`src/rtl/seg_pkg.sv`:
```
// Shared constants for the 7-segment scan driver: glyph table, dp bit position
// and idle-level helpers for either pin polarity.
package seg_pkg;

   localparam int DP_BIT = 2;

   localparam logic [7:0] SEG_TABLE [16] = '{
      8'hFA, 8'h22, 8'hB9, 8'hAB, 8'h63, 8'hCB, 8'hDB, 8'hA2,
      8'hFB, 8'hEB, 8'hF3, 8'h5B, 8'hD8, 8'h3B, 8'hD9, 8'hD1
   };

   function automatic logic [7:0] seg_off(input logic active_low);
      return active_low ? 8'hFF : 8'h00;
   endfunction

   // Wide enough for the largest supported digit count; callers slice it.
   function automatic logic [15:0] dig_off(input logic active_low);
      return active_low ? 16'hFFFF : 16'h0000;
   endfunction

endpackage

```
`src/rtl/seg_encode.sv`:
```
// Nibble-to-glyph lookup with the decimal point merged in.
// Purely combinational, active-high pattern.
module seg_encode
   import seg_pkg::*;
(
   input  logic [3:0] nibble,
   input  logic       dp,
   output logic [7:0] pattern
);

   always_comb begin
      pattern         = SEG_TABLE[nibble];
      pattern[DP_BIT] = dp;
   end

endmodule

```
`src/rtl/seg_scan_driver.sv`:
```
// Time-multiplexed 7-segment driver: double-buffered frame data, PWM brightness,
// leading-zero suppression; outputs registered one cycle behind the scan counters.
module seg_scan_driver #(
   parameter int DIGITS         = 4,
   parameter int DIV_LOG2       = 10,
   parameter int BRIGHT_W       = 4,
   parameter int SEG_ACTIVE_LOW = 0,
   parameter int DIG_ACTIVE_LOW = 1
) (
   input  logic                  clk,
   input  logic                  rst_n,
   input  logic                  load,
   input  logic [4*DIGITS-1:0]   data,
   input  logic [DIGITS-1:0]     dp,
   input  logic [DIGITS-1:0]     blank,
   input  logic                  lz_en,
   input  logic [BRIGHT_W-1:0]   bright,
   output logic [7:0]            seg,
   output logic [DIGITS-1:0]     dig,
   output logic                  frame_tick
);
   import seg_pkg::*;

   localparam int                IDX_W      = (DIGITS > 1) ? $clog2(DIGITS) : 1;
   localparam logic [IDX_W-1:0]  IDX_LAST   = IDX_W'(DIGITS - 1);
   localparam logic [7:0]        SEG_IDLE   = seg_off(SEG_ACTIVE_LOW != 0);
   localparam logic [15:0]       DIG_IDLE_W = dig_off(DIG_ACTIVE_LOW != 0);
   localparam logic [DIGITS-1:0] DIG_IDLE   = DIG_IDLE_W[DIGITS-1:0];

   logic [DIV_LOG2-1:0] div_cnt;
   logic [IDX_W-1:0]    idx;
   logic [4*DIGITS-1:0] pend_data, act_data;
   logic [DIGITS-1:0]   pend_dp, act_dp, pend_blank, act_blank;

   logic                wrap, frame_end, suppress, lit;
   logic                all_zero;
   logic [DIGITS-1:0]   zero_hi, dig_on;
   logic [3:0]          cur_nib;
   logic [7:0]          enc_seg, pat;

   seg_encode u_enc (
      .nibble  (cur_nib),
      .dp      (act_dp[idx]),
      .pattern (enc_seg)
   );

   // zero_hi[i]: every active nibble from i up to the top digit is zero.
   always_comb begin
      all_zero = 1'b1;
      zero_hi  = '0;
      for (int i = DIGITS - 1; i >= 0; i--) begin
         all_zero   = all_zero & (act_data[4*i +: 4] == 4'h0);
         zero_hi[i] = all_zero;
      end
   end

   always_comb begin
      wrap      = &div_cnt;
      frame_end = wrap && (idx == IDX_LAST);
      cur_nib   = act_data[4*int'(idx) +: 4];
      suppress  = lz_en && (idx != '0) && zero_hi[idx];
      lit       = (div_cnt[DIV_LOG2-1 -: BRIGHT_W] < bright) && !act_blank[idx];
      dig_on    = DIGITS'(1) << idx;
      pat       = enc_seg;
      if (suppress) begin
         pat         = 8'h00;
         pat[DP_BIT] = act_dp[idx];
      end
   end

   always_ff @(posedge clk) begin
      if (!rst_n) begin
         div_cnt    <= '0;
         idx        <= '0;
         pend_data  <= '0;
         pend_dp    <= '0;
         pend_blank <= '1;
         act_data   <= '0;
         act_dp     <= '0;
         act_blank  <= '1;
         seg        <= SEG_IDLE;
         dig        <= DIG_IDLE;
         frame_tick <= 1'b0;
      end else begin
         div_cnt <= div_cnt + 1'b1;
         if (wrap)
            idx <= frame_end ? '0 : idx + 1'b1;

         if (load) begin
            pend_data  <= data;
            pend_dp    <= dp;
            pend_blank <= blank;
         end
         // A load coinciding with the boundary bypasses pending so it is not lost a frame.
         if (frame_end) begin
            act_data  <= load ? data  : pend_data;
            act_dp    <= load ? dp    : pend_dp;
            act_blank <= load ? blank : pend_blank;
         end

         frame_tick <= (div_cnt == '0) && (idx == '0);
         if (lit) begin
            seg <= (SEG_ACTIVE_LOW != 0) ? ~pat : pat;
            dig <= (DIG_ACTIVE_LOW != 0) ? ~dig_on : dig_on;
         end else begin
            seg <= SEG_IDLE;
            dig <= DIG_IDLE;
         end
      end
   end

endmodule

```
`config.mk`:
```
export PLATFORM = ihp-sg13g2
export DESIGN_NAME = seg_scan_driver
export DESIGN_NICKNAME = d
export VERILOG_FILES = /design/src/rtl/seg_pkg.sv /design/src/rtl/seg_encode.sv /design/src/rtl/seg_scan_driver.sv
export SDC_FILE = /design/constraint.sdc
export NUM_CORES = 1
export LEC_CHECK = 0
export ABC_CLOCK_PERIOD_IN_PS = 2500
export BUFFER_PORTS_ARGS = -buffer_cell sg13g2_buf_2
export CELL_PAD_IN_SITES_DETAIL_PLACEMENT = 1
export CELL_PAD_IN_SITES_GLOBAL_PLACEMENT = 2
export CORE_MARGIN = 20
export CORE_UTILIZATION = 35
export CTS_BUF_LIST = sg13g2_buf_8
export DETAILED_ROUTE_END_ITERATION = 10
export PLACE_DENSITY_LB_ADDON = 0.1
export SETUP_SLACK_MARGIN = 0.4
export SYNTH_ARGS = -nofsm -noshare
export SYNTH_HDL_FRONTEND = slang
export SYNTH_HIERARCHICAL = 1
export SYNTH_SLANG_ARGS = --single-unit
export TNS_END_PERCENT = 5
```
`constraint.sdc`:
```
create_clock -name clk -period 2.5 [get_ports clk]
set_input_delay 0.125 -clock clk [delete_from_list [all_inputs] [get_ports clk]]
set_output_delay 0.125 -clock clk [all_outputs]
set_load 0.01 [all_outputs]
```
# == Word level (Yosys, flattened, before mapping) ==
# Memories as Yosys holds them, arrays and structs flattened. A register that Yosys moved wholly into a read port is not among the register bits.
# Index checks and enable logic that the tools add are counted.
# word_totals
ff_bits,66
latchBits,0
mem_bits_rw,0
mem_bits_ro,128
output_inout_bits,13
word_cells,52
mem_count,1
# classes
addsub,2
multipliers,0
div,0
n_lt_le_gt_ge,2
eq_ne,1
shift,2
n_mux,10
n_bitwise,7
reduce_logical,16
# mem_list
memory,words,width,rd,rd_ports_with_merged_regs,write_ports,line_no,text
(name not given),16,8,1,1,0,seg_encode.sv:12,pattern = SEG_TABLE[nibble];
# op_table
cell,n
$logic_not A4 Y1,4
$mux W16,1
$shiftx A16 B5 Y4,1
$add A10 B1 Y10 const B,1
$logic_not A10 Y1,1
$reduce_and A10 Y1,1
$mux W4,2
$bmux W1 S2,3
$logic_and A1 B1 Y1,5
$not A4 Y5,1
$lt A4 B4 Y1,1
$not A4 Y4,1
$shl A1 B2 Y4 const A,1
$and A1 B1 Y1,3
$lt A2 B3 Y1 const B,1
$mux W1,3
$reduce_or A3 Y1,1
$add A2 B1 Y2 const B,1
$eq A2 B2 Y1 const B,1
$logic_not A2 Y1,1
$mux W2,1
$not A1 Y1,2
$reduce_and A2 Y1,1
$reduce_bool A2 Y1,1
$logic_not A1 Y1,1

# == Longest topological paths before layout ==
# Gate-level depths: netlist of run 1.
# depth
ltp_word,8
mapped_depth,7

# == By module ==
# The synthesis of run 1 kept the hierarchy.
# modules_own_cells
module,instances,cells_per_inst,area_each_um2,seq_area_each_um2
seg_scan_driver,1,305,6063.7,3576.2
seg_encode,1,32,303.0,0.0

# == Least setup slack after synthesis of run 1 ==
# No wires, ideal clock.
# synth_timing
path_kind,register to register
start,register idx[0]
end,register seg[3]
setup_time_ns,0.117
arrival_time_ns,1.339
path_slack_ns,1.044
stages_incl_launch_ff,8
path_buffers,2
synth_period_minus_slack_ns,1.456
cell_sequence,dfrbpq_1 > buf_4 > buf_1 > mux4_1 > nor2b_2 > mux2_1 > a221oi_1 > and2_1
# synth_lines
item,line_no,text
"start, declared",seg_scan_driver.sv:31,logic [IDX_W-1:0] idx;
"start signal, assigned",seg_scan_driver.sv:87,idx <= frame_end ? '0 : idx + 1'b1;
$shiftx A16 B5 Y4,seg_scan_driver.sv:60,cur_nib = act_data[4*int'(idx) +: 4];
via cur_nib[3],seg_scan_driver.sv:38,logic [3:0] cur_nib;
$not A4 Y5 (not written as such),seg_encode.sv:12,
"end signal, assigned",seg_scan_driver.sv:103,seg <= (SEG_ACTIVE_LOW != 0) ? ~pat : pat;
"end, declared",seg_scan_driver.sv:18,"output logic [7:0] seg,"
# The timed path passes the listed nets, and every way through them passes these cells. The select of a mux whose other input is x is not followed.
# A chain may end at the register's enable or synchronous reset.

# == Worst setup path after layout of run 1 ==
# layout_timing
start,register div_cnt[3]
end,register act_data[4]
# layout_via
elab_chain_cells,2
# layout_rtl
item,line_no,text
"start, declared",seg_scan_driver.sv:30,logic [DIV_LOG2-1:0] div_cnt;
"start signal, assigned",seg_scan_driver.sv:85,div_cnt <= div_cnt + 1'b1;
$reduce_and A10 Y1,seg_scan_driver.sv:58,wrap = &div_cnt;
$logic_and A1 B1 Y1,seg_scan_driver.sv:59,frame_end = wrap && (idx == IDX_LAST);
"end signal, assigned",seg_scan_driver.sv:96,act_data <= load ? data : pend_data;
"end, declared",seg_scan_driver.sv:32,"logic [4*DIGITS-1:0] pend_data, act_data;"
# Every way passes these cells.

==> flow_summary_export.csv, run 1 <==
group,metric,value,unit
outcome,status,"finished, violations left",
outcome,failed_checks,"fanout limit",
clock_tree,cts.sinks,73,
detailed_routing,firstDrtPassIters,4,
clock_tree,cts_max_level,4,
yosys,synth_top_area_frac,0.5617,
yosys,yosysTopAreaCell,"dfrbpq_1",
placement,place_hpwl,8.391,mm
power_and_ir_drop,vdd_drop_max,0.007187,V
layout,fill_cells,1190,
global_route,antenna_found_initial,0,
worst_setup_path,cp_num_buf_inv,2,
sta,final_max_slew_viol_count,0,
worst_setup_path,crit_family,"simple AND/OR/NAND/NOR gates",
sta,clock.fmax,599.8,MHz
worst_hold_path,hold_path.class,"in -> reg",
layout,multi_input_area,2361,sq um
floorplanning,die_area,30580,sq um
power_and_ir_drop,combPwrFrac,0.037,
sta,finClkSkew,0.008331,ns
worst_setup_path,cp.required,2.61,ns
worst_setup_path,critical_path_class,"reg -> reg",
detailed_routing,vias_per_cell,5.275,
sta,period_share,0.6669,
yosys,synth-seq-cells,73,
clock_tree,insertion_delay,0.23,ns
sta,drv_fanout,1,
worst_setup_path,cp_max_fo,8,
placement,place_congestion,0.4850,
placement,place_area,7200,sq um
yosys,avgSynthCellArea,18.89,sq um
worst_setup_path,path_cells,"nand4_1 > nor3_2 > nand4_1 > buf_2 > buf_1 > nand3_1 > o21ai_1",
layout,final_nets,507,
layout,design_area,7639,sq um
floorplanning,tap_cells,0,
global_route,groute.usage.overall,0.05064,
layout,drive_above_1_share,0.1396,
yosys,synth.area.top_cells,"dfrbpq_1 (56%), mux2_1 (6.3%), nand3_1 (4.4%), nand2_1 (3.5%), o21ai_1 (3.3%)",
clock_tree,clock-root-buffer,"buf_8",
clock_tree,cts_buffer_depth,2,
sta,tightestPinTransition,0.3957,ns
worst_setup_path,critPathCaptureType,"flip-flop",
floorplanning,die_x,174.9,microns
sta,finalSetupViolCount,0,
power_and_ir_drop,p_leak,0.5960,uW
sta,tns,0,ns
layout,fin_util,0.4422,
run,cap_violations,0,
clock_tree,cts_resized,0,
yosys,yosysSeqAreaShare,0.5617,
yosys,synth_area,6367,sq um
sta,whs,0.1125,ns
power_and_ir_drop,power.switching,386.0,uW
yosys,syn-instance-count,337,
worst_setup_path,arrival,1.77,ns
power_and_ir_drop,p_clk_frac,0.330,
clock_tree,hold_buffers,0,
worst_setup_path,slowest_delay,0.40,ns
floorplanning,ios,45,
worst_setup_path,cpMostUsedCell,"nand4_1",
layout,final_cell_mix,"dfrbpq_1 (73), tiehi (73), buf_2 (47)",
sta,hold_viol,0,
detailed_routing,ant_nets,0,
worst_setup_path,cpMaxStageDelayCell,"nand4_1",
power_and_ir_drop,p_int,2136,uW
global_route,grt_pass1_wl,17.58,mm
sta,timing.slew.headroom,0.8422,
clock_tree,cts_tree,"built",
floorplanning,core_area,17270,sq um
layout,antenna_cells,0,
global_route,grt_max_degree,17,
floorplanning,die_h,174.9,microns
layout,area_growth,19.98,%
detailed_routing,vias,2532,
power_and_ir_drop,power.share.switching,0.1530,
sta,finalCriticalPeriod,1.667,ns
clock_tree,postCtsSetupRepairBufs,0,
power_and_ir_drop,p_seq_frac,0.632,
detailed_routing,first_iter_violations,122,
yosys,ys.flop_type,"dfrbpq_1",
floorplanning,rows,34,
global_route,grt_pass1_vias,2832,
clock_tree,cts_made_buffers,17,
power_and_ir_drop,power_density,330.2,nW/um^2
layout,seqCellArea,3576,sq um
worst_setup_path,startpoint_type,"flip-flop",
yosys,synth_cell_types,31,
global_route,grt-ovfl-total,0,
placement,io_buffer_count,44,
floorplanning,initial_utilization,0.3686,
detailed_routing,drc,0,
detailed_routing,post_drt_wl_per_cell,22.62,microns
sta,rsz0062_at_grt,"no",
yosys,synth_warnings,4,
clock_tree,clk_pin_slew,0.03,ns
detailed_routing,wl,10.86,mm
## flip-flops by register name, indices dropped and copies added, names as in the netlist
signal	flops
act_data	16
pend_data	16
div_cnt	10
seg	8
act_blank	4
act_dp	4
dig	4
pend_blank	4
pend_dp	4
idx	2
frame_tick	1
## cell families after synthesis
family | after synthesis | synth area share
and+or+nand+nor | 135 | 0.1878
DFF | 73 | 0.5617
buffers and inverters | 49 | 0.06640
AOI/OAI and AO/OA | 41 | 0.06526
muxes | 27 | 0.09262
xor gates and xnor gates | 11 | 0.02508
other | 1 | 0.001140
## layout make-up
cell class,count,share of cell area
clock buffers,17,0.05249
clock inverters,7,0.004988
inverters,28,0.02019
multi-input cells,214,0.3090
flip-flops and latches,73,0.4682
tie cells,73,0.06936
repair buffers,68,0.07577
## worst reg2reg max path, stage by stage (launching register included)
cell and delay, ns:
dfrbpq_1 0.22, nand4_1 0.23, nor3_2 0.21, nand4_1 0.40
buf_2 0.21, buf_1 0.15, nand3_1 0.07, o21ai_1 0.05
## synth_stat cells, types with 2 or more instances
cell type,n
mux4_1,5
buf_16,2
nand2_1,31
a21oi_1,9
buf_4,3
nand2b_1,11
and2_1,19
nor2b_1,10
o21ai_1,23
buf_1,14
xnor2_1,10
nor2_1,11
nand3_1,31
a21o_1,3
nor3_1,5
nand4_1,6
inv_1,27
nor4_1,5
mux2_1,22
dfrbpq_1,73
nand3b_1,2
a221oi_1,6
## power groups by stage
stage / Sequential (uW) / Clock [uW] / Combinational, uW
CTS: 1600 / 855 / 94.9
finish: 1600 / 833 / 94.2
global route: 1600 / 900 / 108
floorplan: 1610 / 0 / 62.4
detailed placement: 1610 / 0 / 94.5
global placement: 1610 / 0 / 94.2
## worst paths after layout
kind / end / startpoint / slack [ns] / cells after the start
worst max register to register: act_data[4] / div_cnt[3] / 0.83 / 7
worst min register to register: act_dp[1] / act_dp[1] / 0.29 / 2
worst max-delay path: act_data[4] / div_cnt[3] / 0.83 / 7
worst min-delay path: div_cnt[6] / rst_n / 0.11 / 2
## routing by layer
layer | wire, microns | global-route usage
Metal2 | 5871 | 0.1253
Metal3 | 4945 | 0.08211
Metal4 | 42 | 0
Metal5 | 0 | 0
## stage by stage
step | power (uW) | std cells | setup WS (ns)
6_report | 2523 | 480 | 0.8327
4_1_cts | 2545 | 480 | 0.7911
5_1_grt | 2604 | 480 | 0.5942
3_5_place_dp | 1704 | 456 | 0.8148
2_1_floorplan | 1670 | 409 | 1.044
3_3_place_gp | 1703 | 456 | 0.8767
No activity file was read; power rests on OpenSTA's default activity.
==> run 2, diff against run 1 <==
--- a/config.mk
+++ b/config.mk
@@ -5,7 +5,7 @@
 export SDC_FILE = /design/constraint.sdc
 export NUM_CORES = 1
 export LEC_CHECK = 0
-export ABC_CLOCK_PERIOD_IN_PS = 2500
+export ABC_CLOCK_PERIOD_IN_PS = 1700
 export BUFFER_PORTS_ARGS = -buffer_cell sg13g2_buf_2
 export CELL_PAD_IN_SITES_DETAIL_PLACEMENT = 1
 export CELL_PAD_IN_SITES_GLOBAL_PLACEMENT = 2
==> constraint.sdc (replaced) <==
create_clock -name clk -period 1.7 [get_ports clk]
set_input_delay 0.085 -clock clk [delete_from_list [all_inputs] [get_ports clk]]
set_output_delay 0.085 -clock clk [all_outputs]
set_load 0.01 [all_outputs]
==> flow_summary_export.csv, run 2 (synthesized netlist as in run 1, its figures left out) <==
group,metric,value,unit
outcome,status,"finished, violations left",
outcome,failed_checks,"fanout limit",
sta,clock.fmax,814.2,MHz
sta,finalSetupViolCount,0,
worst_setup_path,rrSetupSlack,0.47,ns
power_and_ir_drop,power,3702,uW
clock_tree,cts_tree,"built",
worst_hold_path,hp-start,"rst_n",
worst_hold_path,whs_endpoint,"div_cnt[1]",
placement,place_congestion,0.4829,
sta,timing.slew.headroom,0.9135,
floorplanning,core_area,17270,sq um
layout,final_common_cell,"tiehi",
power_and_ir_drop,vdd_drop_max,0.005293,V
worst_setup_path,cp.required,1.81,ns
worst_hold_path,min_path_cells,2,
layout,final_cell_mix,"tiehi (73), dfrbpq_1 (63), buf_2 (49)",
run,cap_violations,0,
detailed_routing,first_iter_violations,28,
global_route,grt-ovfl-total,0,
worst_hold_path,hold_path.class,"in -> reg",
worst_setup_path,startpoint_type,"flip-flop",
sta,hold_viol,0,
detailed_routing,vias_per_cell,5.102,
power_and_ir_drop,power_density,470.7,nW/um^2
floorplanning,initial_utilization,0.3686,
sta,tns,0,ns
global_route,groute.usage.overall,0.05119,
detailed_routing,drc,0,
clock_tree,insertion_delay,0.22,ns
worst_setup_path,crit_start,"idx[0]",
floorplanning,rows,34,
worst_setup_path,r2r_start,"idx[0]",
sta,finalCriticalPeriod,1.228,ns
sta,finClkSkew,0.003180,ns
sta,tightestPinTransition,0.2170,ns
layout,top_regs,"act_data x16, pend_data x16, div_cnt x10",
worst_setup_path,cp_max_fo,8,
layout,area_growth,23.54,%
clock_tree,clk_pin_slew,0.03,ns
global_route,grt_pass1_vias,2909,
global_route,grt_max_degree,17,
worst_setup_path,critPathCaptureType,"flip-flop",
worst_setup_path,arrival,1.34,ns
global_route,antenna_found_initial,0,
floorplanning,die_x,174.9,microns
layout,antenna_cells,0,
worst_setup_path,r2r_cells,6,
layout,fin_util,0.4554,
floorplanning,die_area,30580,sq um
sta,setup_slack,0.4718,ns
floorplanning,die_h,174.9,microns
clock_tree,cts_buffer_depth,2,
sta,drv_fanout,1,
layout,drive_above_1_share,0.1767,
detailed_routing,ant_nets,0,
layout,design_area,7865,sq um
placement,dp_worst_setup_slack,0.2568,ns
worst_setup_path,critical_path_class,"reg -> reg",
layout,final_nets,525,
power_and_ir_drop,p_leak,0.5840,uW
clock_tree,cts_made_buffers,17,
clock_tree,cts_max_level,4,
detailed_routing,wl,10.92,mm
floorplanning,ios,45,
floorplanning,tap_cells,0,
sta,final_max_slew_viol_count,0,
global_route,grt_pass1_wl,17.69,mm
worst_setup_path,reg2reg_to,"seg[3]",
detailed_routing,post_drt_wl_per_cell,21.92,microns
placement,place_area,7247,sq um
sta,period_share,0.7225,
sta,rsz0062_at_grt,"yes",
clock_tree,clock-root-buffer,"buf_8",
placement,place_hpwl,8.417,mm
clock_tree,cts.sinks,73,
detailed_routing,vias,2541,
placement,io_buffer_count,44,
detailed_routing,firstDrtPassIters,4,
## run 2: cell count changes in the layout (fill, tap and decap cells not counted), sizes merged
| cell | previous run | this run |
|---|---|---|
| buf | 85 | 103 |
## run 2: critical path, stage by stage, from the launching register on
cell,delay (ns)
dfrbpq_2,0.23
buf_8,0.10
mux4_1,0.29
nor2b_2,0.08
mux2_1,0.13
a221oi_1,0.16
and2_1,0.12
## run 2: repair_timing
action / in CTS / in global routing
resized for setup: 6 / 20
hold buffers: 0 / 0
cloned: 0 / 0
setup buffers: 2 / 11
endpoints found under the setup margin: 23 / 31
pin swaps: 3 / 6
endpoints found under the hold margin: 0 / 0
## run 2: final cells by class
type                    count  area, sq um
multi-input cells         214         2366
clock buffers              17        401.0
tie cells                  73        529.8
flip-flops and latches     73         3594
clock inverters             7        38.10
repair buffers             86        782.0
fillers                  1186         9408
inverters                  28        154.2
## run 2: report_power, final
group          internal [uW]  switching, uW
logic                   66.3           72.6
registers               2340           9.63
clock network            739            475
## run 2: per-layer routing
| metal | wire length [microns] | GRT usage | share of wire |
|---|---|---|---|
| Metal2 | 5786 | 0.1227 | 0.53 |
| Metal3 | 5121 | 0.08606 | 0.47 |
| Metal4 | 8 | 0 | 0.00073 |
| Metal5 | 0 | 0 | 0 |
## run 2: worst max path at each step
stage              endpoint  slack [ns]  depth (start not counted)
2_1_floorplan        seg[3]        0.44                          7
3_3_place_gp   act_data[15]        0.30                          8
5_1_grt         act_data[6]        0.37                          8
3_5_place_dp    act_data[6]        0.26                          8
4_1_cts        act_data[15]        0.36                          8
6_report             seg[3]        0.47                          6
## run 2: stage by stage
stage / hold WS [ns] / cells
finish: 0.05533 / 498
global route: 0.06274 / 498
CTS: 0.05345 / 487
detailed placement: 0.2896 / 461
global placement: 0.2790 / 461
floorplan: 0.2318 / 409
==> run 3, diff against run 2 <==
--- a/config.mk
+++ b/config.mk
@@ -5,7 +5,8 @@
 export SDC_FILE = /design/constraint.sdc
 export NUM_CORES = 1
 export LEC_CHECK = 0
-export ABC_CLOCK_PERIOD_IN_PS = 1700
+export ABC_AREA = 1
+export ABC_CLOCK_PERIOD_IN_PS = 1200
 export BUFFER_PORTS_ARGS = -buffer_cell sg13g2_buf_2
 export CELL_PAD_IN_SITES_DETAIL_PLACEMENT = 1
 export CELL_PAD_IN_SITES_GLOBAL_PLACEMENT = 2
==> constraint.sdc (replaced) <==
create_clock -name clk -period 1.2 [get_ports clk]
set_input_delay 0.06 -clock clk [delete_from_list [all_inputs] [get_ports clk]]
set_output_delay 0.06 -clock clk [all_outputs]
set_load 0.01 [all_outputs]
==> flow_summary_export.csv, run 3 <==
group,metric,value,unit
outcome,status,"finished, violations left",
outcome,failed_checks,"fanout limit, setup timing",
floorplanning,die_x,176.5,microns
global_route,grt_util_metal2,0.1551,
clock_tree,cts_buffer_depth,2,
clock_tree,hold_buffers,0,
yosys,synth_top_area_frac,0.5487,
floorplanning,die_h,176.5,microns
yosys,avgSynthCellArea,15.78,sq um
worst_setup_path,slowest_delay,0.18,ns
sta,tns,-0.8069,ns
floorplanning,tap_cells,0,
layout,area_growth,31.54,%
sta,clock.fmax,793.6,MHz
yosys,synthMuxAreaShare,0.01114,
yosys,synth-seq-cells,73,
layout,final_cell_mix,"tiehi (73), dfrbpq_1 (71), buf_2 (58)",
sta,drv_fanout,1,
yosys,yosys.area_share.simple,0.3249,
global_route,grt_pass1_vias,3472,
yosys,synth_area,6517,sq um
yosys,syn-instance-count,413,
worst_setup_path,arrival,1.36,ns
power_and_ir_drop,p_leak,0.5752,uW
layout,fill_cells,1293,
global_route,groute.usage.overall,0.06105,
global_route,grt-ovfl-total,0,
floorplanning,rows,35,
floorplanning,initial_utilization,0.3626,
worst_setup_path,critical_path_class,"reg -> reg",
sta,timing.slew.headroom,0.9295,
clock_tree,cts_max_level,4,
placement,place_congestion,0.4904,
detailed_routing,vias,3099,
clock_tree,cts_made_buffers,17,
sta,setup_slack,-0.06015,ns
sta,tightestPinTransition,0.1767,ns
clock_tree,clk_pin_slew,0.03,ns
placement,place_area,7898,sq um
yosys,yosysMostFrequentCell,"dfrbpq_1",
yosys,synth_common_cells,"dfrbpq_1 (73), nand2_1 (59), nor2_1 (47), nand2b_1 (41), nor2b_1 (31)",
sta,rsz0062_at_grt,"yes",
global_route,grt.busiest_layer,"Metal2",
global_route,grt_use_metal3,0.09550,
detailed_routing,wl,13.40,mm
sta,hold_viol,0,
layout,design_area,8573,sq um
clock_tree,cts.sinks,73,
worst_setup_path,path_cells,"nand2_2 > nor3_2 > nand4_1 > nor3_2 > nand3_1 > buf_2 > buf_4 > nand2b_1 > nor2b_1",
worst_setup_path,cp.required,1.30,ns
yosys,synth.area.top_cells,"dfrbpq_1 (55%), nand2_1 (6.6%), nand2b_1 (5.7%), nor2_1 (5.2%), nand4_1 (4.7%)",
layout,final_common_cell,"tiehi",
yosys,synth-xor-area-share,0,
global_route,globalRoutemetal4Util,0.0005848,
floorplanning,core_area,17970,sq um
yosys,synth_compound_area_frac,0.06454,
run,cap_violations,0,
sta,final_max_slew_viol_count,0,
layout,fin_util,0.4770,
worst_setup_path,crit_family,"simple AND/OR/NAND/NOR gates",
detailed_routing,firstDrtPassIters,4,
worst_setup_path,critPathCaptureType,"flip-flop",
yosys,synth_cell_types,25,
placement,dp_worst_setup_slack,-0.08679,ns
worst_setup_path,rrSetupSlack,-0.06,ns
sta,finClkSkew,0.007015,ns
yosys,yosysTopAreaCell,"dfrbpq_1",
worst_setup_path,startpoint_type,"flip-flop",
placement,io_buffer_count,44,
layout,top_regs,"act_data x16, pend_data x16, div_cnt x10",
yosys,synth_warnings,4,
clock_tree,cts_tree,"built",
layout,final_nets,634,
layout,antenna_cells,0,
worst_setup_path,cpMostUsedCell,"nor3_2",
worst_setup_path,cp_max_fo,7,
floorplanning,die_area,31140,sq um
sta,period_share,1.050,
placement,place_hpwl,10.53,mm
sta,finalSetupViolCount,21,
detailed_routing,ant_nets,0,
worst_hold_path,hold_path.class,"in -> reg",
sta,finalCriticalPeriod,1.260,ns
layout,drive_above_1_share,0.2109,
worst_setup_path,cp_num_buf_inv,2,
floorplanning,ios,45,
detailed_routing,first_iter_violations,103,
global_route,grt_max_degree,17,
global_route,antenna_found_initial,0,
detailed_routing,vias_per_cell,5.105,
clock_tree,insertion_delay,0.23,ns
yosys,ys.flop_type,"dfrbpq_1",
clock_tree,clock-root-buffer,"buf_8",
yosys,synth_comb_area_leader,"simple AND/OR/NAND/NOR gates",
detailed_routing,drc,0,
yosys,yosysSeqAreaShare,0.5487,
power_and_ir_drop,power_density,614.1,nW/um^2
global_route,grt_pass1_wl,21.56,mm
power_and_ir_drop,vdd_drop_max,0.01175,V
detailed_routing,post_drt_wl_per_cell,22.07,microns
worst_setup_path,cpMaxStageDelayCell,"dfrbpq_1",
-- run 3: power breakdown --
group	internal [uW]	switching [uW]	total, uW
clock	1050	684	1730
combinational	88.4	125	213
sequential	3310	11.6	3320
-- run 3: layer usage --
layer,part of all wire,vias to the layer above,wire [microns]
Metal4,0.0060,0,81
Metal2,0.57,1358,7600
Metal1,-,1726,-
Metal3,0.43,15,5713
Metal5,0,-,0
-- run 3: timing repair --
item / 4_1_cts / 5_1_grt
pin swaps: 10 / 12
endpoints found under the setup margin: 44 / 44
gates resized for setup: 23 / 14
cloned: 0 / 0
setup buffers: 5 / 1
-- run 3: tightest hold or removal path, stage by stage --
cell	delay (ns)
buf_2	0.09
nand2_1	0.05
a21oi_1	0.03
-- run 3: logic make-up (layout without fill, tap and decap cells) --
group | after synthesis | after routing
other | 1 | 73
muxes | 4 | 4
AOI/OAI and AO/OA | 44 | 44
and+or+nand+nor | 244 | 244
buffers and inverters | 47 | 169
DFF | 73 | 73
-- run 3: stage by stage --
stage,total power [uW],std cells,hold slack [ns]
2_1_floorplan,3477,485,0.2273
3_3_place_gp,3555,577,0.2686
3_5_place_dp,3561,577,0.2679
4_1_cts,5319,606,0.02824
5_1_grt,5454,607,0.03826
6_report,5265,607,0.03986
-- run 3: path summary, 6_finish.rpt --
kind	startpoint	to	cells past startpoint
min	rst_n	div_cnt[6]	3
min reg2reg	div_cnt[8]	div_cnt[8]	2
max reg2reg	div_cnt[0]	act_data[15]	9
max	div_cnt[0]	act_data[15]	9
-- run 3: layout make-up --
class / count / area [sq um] / share of cell area
Sequential cell: 73 / 3580 / 0.4176
Multi-Input combinational cell: 292 / 2694 / 0.3143
Timing Repair Buffer: 122 / 1181 / 0.1378
Tie cell: 73 / 529.8 / 0.06180
Clock buffer: 17 / 401.0 / 0.04677
Inverter: 23 / 148.8 / 0.01735
Clock inverter: 7 / 38.10 / 0.004444
